## src/rtl/jpeg_block_sequencer_if.sv

```systemverilog
// jpeg_block_sequencer_if: pixel stream handshake and stage-strobe bundle for jpeg_block_sequencer
interface jpeg_block_sequencer_if #(
  parameter int PIX_WIDTH = 8,
  parameter int BLK_DIM   = 8
);
  localparam int N     = BLK_DIM * BLK_DIM;
  localparam int ROW_W = $clog2(BLK_DIM);
  logic                   pix_valid;
  logic                   pix_ready;
  logic [PIX_WIDTH-1:0]   pix_data;
  logic [1:0]             mode;
  logic [N*PIX_WIDTH-1:0] blk_pix;
  logic                   dct_enable;
  logic                   dct_input_enable;
  logic [ROW_W-1:0]       matrix_row;
  logic                   zigzag_input_enable;
  logic                   is_luminance;
  logic [1:0]             comp_id;
  logic                   blk_done;
  logic                   mcu_done;
  logic                   busy;
  modport master (
    output pix_valid, pix_data, mode,
    input  pix_ready, blk_pix, dct_enable, dct_input_enable, matrix_row,
           zigzag_input_enable, is_luminance, comp_id, blk_done, mcu_done, busy
  );
  modport slave (
    input  pix_valid, pix_data, mode,
    output pix_ready, blk_pix, dct_enable, dct_input_enable, matrix_row,
           zigzag_input_enable, is_luminance, comp_id, blk_done, mcu_done, busy
  );
endinterface

```

## src/rtl/jpeg_block_sequencer.sv

```systemverilog
// jpeg_block_sequencer: fills an 8x8 pixel block and self-times DCT/quantize/zigzag strobes; JPEG_SEQ_SUBSAMPLE_420_EN enables Y,Y,Y,Y,Cb,Cr sequencing for mode 10
module jpeg_block_sequencer #(
  parameter int PIX_WIDTH = 8,
  parameter int BLK_DIM   = 8,
  parameter int DCT_LAT   = 4,
  parameter int QUANT_LAT = 1
) (
  input logic clock,
  input logic reset,
  jpeg_block_sequencer_if.slave bus
);
  localparam int N     = BLK_DIM * BLK_DIM;
  localparam int ROW_W = $clog2(BLK_DIM);
  localparam int FW    = $clog2(N);
  localparam int CMAX  = DCT_LAT > QUANT_LAT + 1 ? DCT_LAT : QUANT_LAT + 1;
  localparam int CW    = $clog2(CMAX + 1);
  localparam logic [FW-1:0] LAST_PIX = FW'(N - 1);
  localparam logic [ROW_W-1:0] LAST_ROW = ROW_W'(BLK_DIM - 1);
  typedef enum logic [2:0] {S_IDLE, S_DCT, S_WAIT, S_CAP, S_ROW, S_DONE} state_t;
  state_t                 state_q, state_d;
  logic [CW-1:0]          cnt_q, cnt_d;
  logic [ROW_W-1:0]       row_q, row_d;
  logic [FW-1:0]          fill_q;
  logic                   buf_full_q, buf_full_d, pix_ready_q;
  logic [N*PIX_WIDTH-1:0] buf_q, blk_q;
  logic [1:0]             mode_q, eff_mode, comp_q, comp_new;
  logic [2:0]             seq_q, cur_q, idx, last_idx;
  logic                   last_q, accept, start;
  assign accept     = bus.pix_valid && pix_ready_q;
  assign start      = state_q == S_IDLE && buf_full_q;
  assign buf_full_d = (buf_full_q && !start) || (accept && fill_q == LAST_PIX);
  assign idx        = eff_mode != mode_q ? 3'd0 : seq_q;
`ifdef JPEG_SEQ_SUBSAMPLE_420_EN
  // 4:2:0 walks four luma blocks, then Cb (idx 4) and Cr (idx 5)
  always_comb begin
    eff_mode = bus.mode == 2'b11 ? 2'b00 : bus.mode;
    comp_new = eff_mode == 2'b10 ? (idx < 3'd4 ? 2'd0 : idx[1:0] + 2'd1) :
               eff_mode == 2'b01 ? idx[1:0] : 2'd0;
    last_idx = eff_mode == 2'b10 ? 3'd5 : eff_mode == 2'b01 ? 3'd2 : 3'd0;
  end
`else
  // without 4:2:0 support, mode 10 folds onto 4:4:4 so switching between them keeps the sequence
  always_comb begin
    eff_mode = bus.mode == 2'b11 ? 2'b00 : bus.mode == 2'b10 ? 2'b01 : bus.mode;
    comp_new = eff_mode == 2'b01 ? idx[1:0] : 2'd0;
    last_idx = eff_mode == 2'b01 ? 3'd2 : 3'd0;
  end
`endif
  // fill side: raster write into the input buffer, ready drops while a full block waits
  always_ff @(posedge clock) begin
    if (reset) begin
      fill_q      <= '0;
      buf_full_q  <= 1'b0;
      pix_ready_q <= 1'b0;
    end else begin
      if (accept) begin
        buf_q[fill_q*PIX_WIDTH +: PIX_WIDTH] <= bus.pix_data;
        fill_q <= fill_q == LAST_PIX ? '0 : fill_q + 1'b1;
      end
      buf_full_q  <= buf_full_d;
      pix_ready_q <= !buf_full_d;
    end
  end
  // block transfer latches pixels and component; sequence position advances when the block finishes
  always_ff @(posedge clock) begin
    if (reset) begin
      blk_q  <= '0;
      mode_q <= 2'b00;
      comp_q <= 2'd0;
      cur_q  <= 3'd0;
      seq_q  <= 3'd0;
      last_q <= 1'b0;
    end else if (start) begin
      blk_q  <= buf_q;
      mode_q <= eff_mode;
      comp_q <= comp_new;
      cur_q  <= idx;
      last_q <= idx == last_idx;
    end else if (state_q == S_DONE) begin
      seq_q <= last_q ? 3'd0 : cur_q + 3'd1;
    end
  end
  // process state, stage counter and row index registers
  always_ff @(posedge clock) begin
    if (reset) begin
      state_q <= S_IDLE;
      cnt_q   <= '0;
      row_q   <= '0;
    end else begin
      state_q <= state_d;
      cnt_q   <= cnt_d;
      row_q   <= row_d;
    end
  end
  // stage sequencing: DCT start, fixed DCT wait, capture, then rows of QUANT_LAT+1 cycles
  always_comb begin
    state_d = state_q;
    cnt_d   = cnt_q;
    row_d   = row_q;
    case (state_q)
      S_IDLE: state_d = buf_full_q ? S_DCT : S_IDLE;
      S_DCT: begin
        state_d = S_WAIT;
        cnt_d   = '0;
      end
      S_WAIT: begin
        cnt_d   = cnt_q == CW'(DCT_LAT - 1) ? '0 : cnt_q + 1'b1;
        state_d = cnt_q == CW'(DCT_LAT - 1) ? S_CAP : S_WAIT;
      end
      S_CAP: state_d = S_ROW;
      S_ROW: begin
        cnt_d = cnt_q == CW'(QUANT_LAT) ? '0 : cnt_q + 1'b1;
        if (cnt_q == CW'(QUANT_LAT)) begin
          row_d   = row_q == LAST_ROW ? '0 : row_q + 1'b1;
          state_d = row_q == LAST_ROW ? S_DONE : S_ROW;
        end
      end
      S_DONE:  state_d = S_IDLE;
      default: state_d = S_IDLE;
    endcase
  end
  assign bus.pix_ready           = pix_ready_q;
  assign bus.blk_pix             = blk_q;
  assign bus.dct_enable          = state_q == S_DCT;
  assign bus.dct_input_enable    = state_q == S_CAP;
  assign bus.matrix_row          = row_q;
  assign bus.zigzag_input_enable = state_q == S_ROW && cnt_q == CW'(QUANT_LAT);
  assign bus.comp_id             = comp_q;
  assign bus.is_luminance        = comp_q == 2'd0;
  assign bus.blk_done            = state_q == S_DONE;
  assign bus.mcu_done            = state_q == S_DONE && last_q;
  assign bus.busy                = state_q != S_IDLE;
endmodule

```

## src/flat_wrapper.sv

```systemverilog
// flat-port wrapper written by rule: the top's interface ports become plain ports
module jpeg_block_sequencer_flat 
#(
  parameter int PIX_WIDTH = 8,
  parameter int BLK_DIM   = 8,
  parameter int DCT_LAT   = 4,
  parameter int QUANT_LAT = 1
)
  (clock, reset, bus_pix_valid, bus_pix_data, bus_mode, bus_pix_ready, bus_blk_pix, bus_dct_enable, bus_dct_input_enable, bus_matrix_row, bus_zigzag_input_enable, bus_is_luminance, bus_comp_id, bus_blk_done, bus_mcu_done, bus_busy);
  jpeg_block_sequencer_if #(.PIX_WIDTH(PIX_WIDTH), .BLK_DIM(BLK_DIM)) bus_i ();
  input logic clock;
  input logic reset;
  input wire logic [$bits(bus_i.pix_valid)-1:0] bus_pix_valid;
  input wire logic [$bits(bus_i.pix_data)-1:0] bus_pix_data;
  input wire logic [$bits(bus_i.mode)-1:0] bus_mode;
  output wire logic [$bits(bus_i.pix_ready)-1:0] bus_pix_ready;
  output wire logic [$bits(bus_i.blk_pix)-1:0] bus_blk_pix;
  output wire logic [$bits(bus_i.dct_enable)-1:0] bus_dct_enable;
  output wire logic [$bits(bus_i.dct_input_enable)-1:0] bus_dct_input_enable;
  output wire logic [$bits(bus_i.matrix_row)-1:0] bus_matrix_row;
  output wire logic [$bits(bus_i.zigzag_input_enable)-1:0] bus_zigzag_input_enable;
  output wire logic [$bits(bus_i.is_luminance)-1:0] bus_is_luminance;
  output wire logic [$bits(bus_i.comp_id)-1:0] bus_comp_id;
  output wire logic [$bits(bus_i.blk_done)-1:0] bus_blk_done;
  output wire logic [$bits(bus_i.mcu_done)-1:0] bus_mcu_done;
  output wire logic [$bits(bus_i.busy)-1:0] bus_busy;
  assign bus_i.pix_valid = bus_pix_valid;
  assign bus_i.pix_data = bus_pix_data;
  assign bus_i.mode = bus_mode;
  assign bus_pix_ready = bus_i.pix_ready;
  assign bus_blk_pix = bus_i.blk_pix;
  assign bus_dct_enable = bus_i.dct_enable;
  assign bus_dct_input_enable = bus_i.dct_input_enable;
  assign bus_matrix_row = bus_i.matrix_row;
  assign bus_zigzag_input_enable = bus_i.zigzag_input_enable;
  assign bus_is_luminance = bus_i.is_luminance;
  assign bus_comp_id = bus_i.comp_id;
  assign bus_blk_done = bus_i.blk_done;
  assign bus_mcu_done = bus_i.mcu_done;
  assign bus_busy = bus_i.busy;
  jpeg_block_sequencer #(.PIX_WIDTH(PIX_WIDTH), .BLK_DIM(BLK_DIM), .DCT_LAT(DCT_LAT), .QUANT_LAT(QUANT_LAT)) u_core (.clock(clock), .reset(reset), .bus(bus_i));
endmodule
```

## config.mk

```make
export PLATFORM = ihp-sg13g2
export DESIGN_NAME = jpeg_block_sequencer_flat
export DESIGN_NICKNAME = d
export VERILOG_FILES = /design/src/rtl/jpeg_block_sequencer_if.sv /design/src/rtl/jpeg_block_sequencer.sv /design/src/flat_wrapper.sv
export SDC_FILE = /design/constraint.sdc
export NUM_CORES = 2
export LEC_CHECK = 0
export ABC_AREA = 1
export BUFFER_PORTS_ARGS = -buffer_cell sg13g2_buf_2
export CORE_ASPECT_RATIO = 2
export CORE_UTILIZATION = 35
export CTS_CLUSTER_DIAMETER = 120
export DETAILED_ROUTE_END_ITERATION = 8
export PLACE_DENSITY = 0.59
export SYNTH_ARGS = -nofsm -noshare
export SYNTH_HDL_FRONTEND = slang
export SYNTH_SLANG_ARGS = --single-unit
```

## constraint.sdc

```tcl
create_clock -name clock -period 1.3 [get_ports clock]
set_input_delay 0 -clock clock [delete_from_list [all_inputs] [get_ports clock]]
set_output_delay 0 -clock clock [all_outputs]
set_load 0.02 [all_outputs]
```

# Yosys cells after proc, flatten, opt, wreduce, memory -nomap -nowiden
# Index checks and enable logic that the tools add are counted.
[totals]
word_cells = 70
out_inout_bits = 525
inputBits = 13
reg_bits = 1052
[op_classes]
mux = 17
shifts = 2
reduce_logical = 16
eq_ne = 15
add_sub_neg = 5
bitwise = 2
[ops]
columns = ["cell", "count"]
rows = [
  ["$bwmux 512", 1],
  ["$shift 8x34->512 const A", 1],
  ["$shiftx 8x34->512", 1],
  ["$neg 9->34", 1],
  ["$mux 3", 6],
  ["$pmux 3 s5", 1],
  ["$add 3x1->3 const B", 3],
  ["$eq 3x2->1 const B", 3],
  ["$eq 3x3->1 const B", 3],
  ["$pmux 3 s3", 1],
  ["$mux 2", 4],
  ["$add 6x1->6 const B", 1],
  ["$eq 3x1->1 const B", 2],
  ["$eq 6x6->1 const B", 1],
  ["$logic_and 1x1->1", 6],
  ["$mux 6", 1],
  ["$reduce_and 2->1", 3],
  ["$reduce_bool 3->1", 2],
  ["$eq 2x2->1 const B", 2],
  ["$eq 3x3->1", 1],
  ["$logic_not 3->1", 1],
  ["$mux 1", 3],
  ["$eq 2x1->1 const B", 1],
  ["$logic_not 1->1", 2],
  ["5 further kinds", 6],
]

# Longest topological paths before layout
[logic_depth]
word_depth = 6
mapped_depth = 16
depth_no_buf = 11

# Worst setup path before layout
# No wires, ideal clock.
[synth_timing]
path_kind = "register -> register"
startpoint = "reg u_core.fill_q[0]"
endpoint = "reg u_core.buf_q[191]"
n_path_buf = 5
setup_time_ns = 0.116
required_ns = 1.184
path_slack_ns = -0.029
stages_incl_launch_ff = 17
t_arrival_ns = 1.212
period_less_slack_ns = 1.329
cell_sequence = "dfrbpq_1 buf_8 nor2_2 nand2_2 nor2_2 nand2_2 nand2_2 buf_8 nand2_2 nor2_2 buf_8 buf_16 nand2_2 buf_8 inv_16 nand2_2 nand2_2"
[synth_via]
elab_chain_len = 3
word_cells_on_any_way = 4
classes_between = "add/sub (1); shift (2); mux (1)"
[synth_rtl]
columns = ["element", "line", "text"]
rows = [
  ["start, declared", "jpeg_block_sequencer.sv:23", "logic [FW-1:0] fill_q;"],
  ["start signal, assigned", "jpeg_block_sequencer.sv:58", "fill_q <= fill_q == LAST_PIX ? '0 : fill_q + 1'b1;"],
  ["$neg 9->34 *", "jpeg_block_sequencer.sv:57", "buf_q[fill_q*PIX_WIDTH +: PIX_WIDTH] <= bus.pix_data;"],
  ["$shiftx 8x34->512 / $shift 8x34->512 (equally long branches)", "jpeg_block_sequencer.sv:57", ""],
  ["$bwmux 512 *", "jpeg_block_sequencer.sv:57", ""],
  ["end signal, assigned by index", "jpeg_block_sequencer.sv:57", ""],
  ["end, declared", "jpeg_block_sequencer.sv:25", "logic [N*PIX_WIDTH-1:0] buf_q, blk_q;"],
]
# Every way passes the cells marked *; elsewhere a longest branch is shown, timed or not.
# A chain may end at the register's enable or synchronous reset.

# Worst setup path after layout
[layout_timing]
startpoint = "reg u_core.fill_q[0]"
endpoint = "reg u_core.buf_q[317]"
# The elaborated chain is that of the path after synthesis.

==> impl_table.tex <==
\begin{tabular}{lr}
\hline
Metric & Value \\
\hline
\multicolumn{2}{l}{\textbf{Placement}} \\
\quad Routability Congestion & 0.564 \\
\quad PortBufs & 537 \\
\quad Cell area reported after detailed placement & between 100000 and 150000 sq um \\
\quad Detail Placement HPWL & 173000 um \\
\quad Count of placed standard cells including taps & 6933 \\
\multicolumn{2}{l}{\textbf{Global route}} \\
\quad Number of global-route vias before repair & between 30000 and 40000 \\
\quad Wire length of the first global-routing pass & 305000 um \\
\quad Global-route usage over all layers & 0.0998 \\
\quad Maximum number of pins on one net before global-route repair & 17 \\
\quad Initial antenna violation count & 4 \\
\quad Overflow after GRT & 0 \\
\multicolumn{2}{l}{\textbf{Floorplanning}} \\
\quad I/O pin cnt & 538 \\
\quad Tap Cells & 0 \\
\quad DIE HEIGHT & 723 um \\
\quad Die Width & 379 um \\
\quad Initial standard-cell utilization of the core & 0.352 \\
\quad DIE AREA & 274000 sq um \\
\quad Area of the core region & 235000 sq um \\
\quad FP Rows & 181 \\
\multicolumn{2}{l}{\textbf{Synth}} \\
\quad Yosys warns & 1 \\
\quad Unique cell type count in the Yosys netlist & 31 \\
\quad Fraction of the mapped netlist area in compound gates & 0.119 \\
\quad Cell type with the largest total area after synthesis & sg13g2\_dfrbpq\_1 \\
\quad Portion of netlist area occupied by mux cells & 0.000219 \\
\quad Main area contributors after synthesis & sg13g2\_dfrbpq\_1 (62\%), sg13g2\_nand2\_1 (12\%), sg13g2\_o21ai\_1 (6.1\%), sg13g2\_a21oi\_1 (5.8\%), sg13g2\_inv\_1 (3.9\%) \\
\quad Most numerous cell in the Yosys netlist & sg13g2\_nand2\_1 \\
\quad Cell count after synthesis & just under 5000 \\
\quad Combinational family with the most area after synthesis & simple AND/OR/NAND/NOR gates \\
\quad Post-synthesis share of cell area spent on xor and xnor gates & 0.000526 \\
\quad Synth top area share & 0.622 \\
\quad Most instantiated cells after synthesis & sg13g2\_nand2\_1 (1332), sg13g2\_dfrbpq\_1 (1051), sg13g2\_inv\_1 (586) \\
\quad Top FF cell, synth & sg13g2\_dfrbpq\_1 \\
\quad Synth Cell Area & 82800 sq um \\
\quad Share of synthesized area occupied by flip-flops and latches & 0.622 \\
\quad Mean area per synthesized cell & 16.9 sq um \\
\quad Simple-gate share of the synthesized area & 0.165 \\
\quad Total of flip-flops plus latches after synthesis & 1051 \\
\multicolumn{2}{l}{\textbf{Layout}} \\
\quad Storage element area & 51500 sq um \\
\quad Fill cell count & 13400 \\
\quad Proportion of layout cells with a drive suffix above 1 & 0.263 \\
\quad Nets & between 7000 and 8000 \\
\quad Ant diodes & 0 \\
\quad Final design instance area without fill & 116000 sq um \\
\quad Non-Filler Instances & 7248 \\
\quad Area used by multi-input combinational logic & 25200 sq um \\
\quad Layout overhead on the synthesized area & 40.5\% \\
\multicolumn{2}{l}{\textbf{Setup path}} \\
\quad Highest fanout seen on the critical path & 8 \\
\quad Req. time, crit path & about 1.6 ns \\
\quad Critical setup path kind & reg -> reg \\
\quad Arrival time at the worst endpoint & 1.78 ns \\
\quad Startpoint class of the critical path & flop \\
\quad Critical path capture point type & flop \\
\multicolumn{2}{l}{\textbf{STA}} \\
\quad Hold Fails Final Rpt & 0 \\
\quad Top achievable clock speed & 679 MHz \\
\quad Clk\_skew & 0.0151 ns \\
\quad Max-Slew Margin vs Limit & 0.889 \\
\quad Worst Slack Setup Final & -0.172 ns \\
\quad Count of final setup violators & 508 \\
\quad Fin crit share & 1.13 \\
\quad Slew at the pin closest to its max-slew limit & 0.278 ns \\
\quad Final Max Tran Viols & 0 \\
\quad Pins over their fanout limit & 1 \\
\quad Unrepaired setup endpoints after global routing & yes \\
\quad Final period demand of the worst path & around 1.5 ns \\
\quad Sum of negative setup slack & -26.32 ns \\
\multicolumn{2}{l}{\textbf{Clock network}} \\
\quad Clock insertion delay at the later pin of the skew report & 0.44 ns \\
\quad Clock transition at path regs & 0.03 ns \\
\quad Max H-tree Level & 5 \\
\quad TritonCTS sink count & 1051 \\
\quad TritonCTS clock tree & done \\
\quad Largest buffer count on any clock path & 4 \\
\quad Cell at the root of the clock tree & sg13g2\_buf\_16 \\
\quad TritonCTS buffer count & 181 \\
\multicolumn{2}{l}{\textbf{Drt}} \\
\quad DRC viols & 0 \\
\quad Number of antenna-violating nets in the routed design & 0 \\
\quad Number of vias after detailed routing & 37300 \\
\quad WL final & 215000 um \\
\quad Wire length on Metal3 & 87500 um \\
\quad Routed length on Metal4 & 6430 um \\
\quad Detail-routed net length per standard cell & 29.6 um \\
\quad Wl on Metal2 & 121000 um \\
\quad Detailed router's first-iteration violation count & roughly 2100 \\
\quad DR vias/cell & 5.15 \\
\quad Count of TritonRoute iterations in the first routing pass & 5 \\
\multicolumn{2}{l}{\textbf{Status}} \\
\quad Violations in the final reports & max-fanout violations, negative setup slack \\
\quad Run status & complete, but fails checks \\
\multicolumn{2}{l}{\textbf{Power}} \\
\quad Power per Cell Area & 659 nW/um\^{}2 \\
\quad Leakage power figure & 8260 nW \\
\quad Peak VDD IR & 58.5 mV \\
\multicolumn{2}{l}{\textbf{Run}} \\
\quad Number of max-cap violations & 0 \\
\multicolumn{2}{l}{\textbf{Hold path}} \\
\quad Type of the worst min-delay path & in -> reg \\
\hline
\end{tabular}
cell families (layout without fill, tap and decap cells):
logic type      count (synthesis)  count (layout)
simple gates                 1787            1787
flops                        1051            1051
xor+xnor                        3               3
other cells                     1            1051
compound gates               1085            1085
buf+inv                       975            2270
mux                             1               1
critical path, cell delays in order (launching register included):
cell,delay (ns)
sg13g2_dfrbpq_2,0.20
sg13g2_buf_2,0.11
sg13g2_nand2_2,0.09
sg13g2_inv_1,0.05
sg13g2_nand2_2,0.07
sg13g2_buf_4,0.09
sg13g2_inv_2,0.07
sg13g2_nand3_1,0.17
sg13g2_nor2_2,0.13
sg13g2_buf_2,0.12
sg13g2_buf_2,0.11
sg13g2_nand2_1,0.08
sg13g2_nand2_1,0.06
through the flow:
step | total power, mW | hold WS (ns) | utilization | setup WS [ns]
final | 76.7 | 0.0744 | 0.495 | -0.172
after global routing | 78.4 | 0.0149 | 0.495 | -0.234
after CTS | 76.8 | -0.000732 | 0.485 | -0.0926
after detailed placement | 45.6 | 0.260 | 0.436 | -0.344
after global placement | 45.6 | 0.259 | 0.435 | -0.350
after floorplan | 45.0 | 0.184 | - | -0.0288
state kept, by name (all words and copies together) (netlist names), 2 cells and up:
name and cells:
u_core.buf_q 512, u_core.bus.blk_pix 512, u_core.bus.comp_id 2, u_core.bus.matrix_row 3, u_core.cnt_q 3, u_core.cur_q 3
u_core.fill_q 6, u_core.seq_q 3, u_core.state_q 3
timing repair:
action / in CTS / in global routing
setup endpoints to repair: 995 / 978
pin swaps: 78 / 118
gates resized for setup: 378 / 351
endpoints found under the hold margin: 69 / 0
hold buffers: 12 / 0
gates cloned: 0 / 0
setup buffers: 65 / 61
routing by layer:
layer,part of all wire,vias up,GRT usage
Metal3,0.41,698,0.148
Metal1,-,19900,-
Metal4,0.030,10,0.00201
Metal5,0.00033,-,0
Metal2,0.56,16700,0.259
final cells by class:
type                            count  area share
Inverter                          626      0.0327
Timing Repair Buffer             1458       0.170
Sequential cell                  1051       0.443
Multi-Input combinational cell   2876       0.216
Clock buffer                      186      0.0725
Tie cell                         1051      0.0656
where the power goes:
group	switching (mW)	internal, mW	total, mW
sequential	0.0382	43.9	43.9
clock	10.4	20.8	31.2
combinational	1.05	0.497	1.54
total	11.5	65.2	76.7
cell usage in the layout (no fill, tap or decap), types with 30 or more instances in the layout:
master,count
sg13g2_tiehi,1051
sg13g2_dfrbpq_1,1047
sg13g2_nand2_1,1034
sg13g2_buf_2,687
sg13g2_inv_1,566
sg13g2_o21ai_1,557
sg13g2_a21oi_1,526
sg13g2_nand2_2,409
sg13g2_buf_1,343
sg13g2_buf_8,304
sg13g2_buf_16,253
sg13g2_nor2_1,130
sg13g2_nor2_2,118
sg13g2_buf_4,45
sg13g2_nor3_1,30
final timing paths:
check	from	to	slack [ns]	cells after the start
worst max register to register	u_core.fill_q[0]$_SDFFE_PP0P_	u_core.buf_q[317]$_DFFE_PP_	-0.17	12
worst min register to register	u_core.buf_q[169]$_DFFE_PP_	u_core.buf_q[169]$_DFFE_PP_	0.28	2
worst min-delay path	reset	u_core.buf_q[343]$_DFFE_PP_	0.07	5
worst max-delay path	u_core.fill_q[0]$_SDFFE_PP0P_	u_core.buf_q[317]$_DFFE_PP_	-0.17	12
Note: power is estimated with default switching activity, not from simulation.
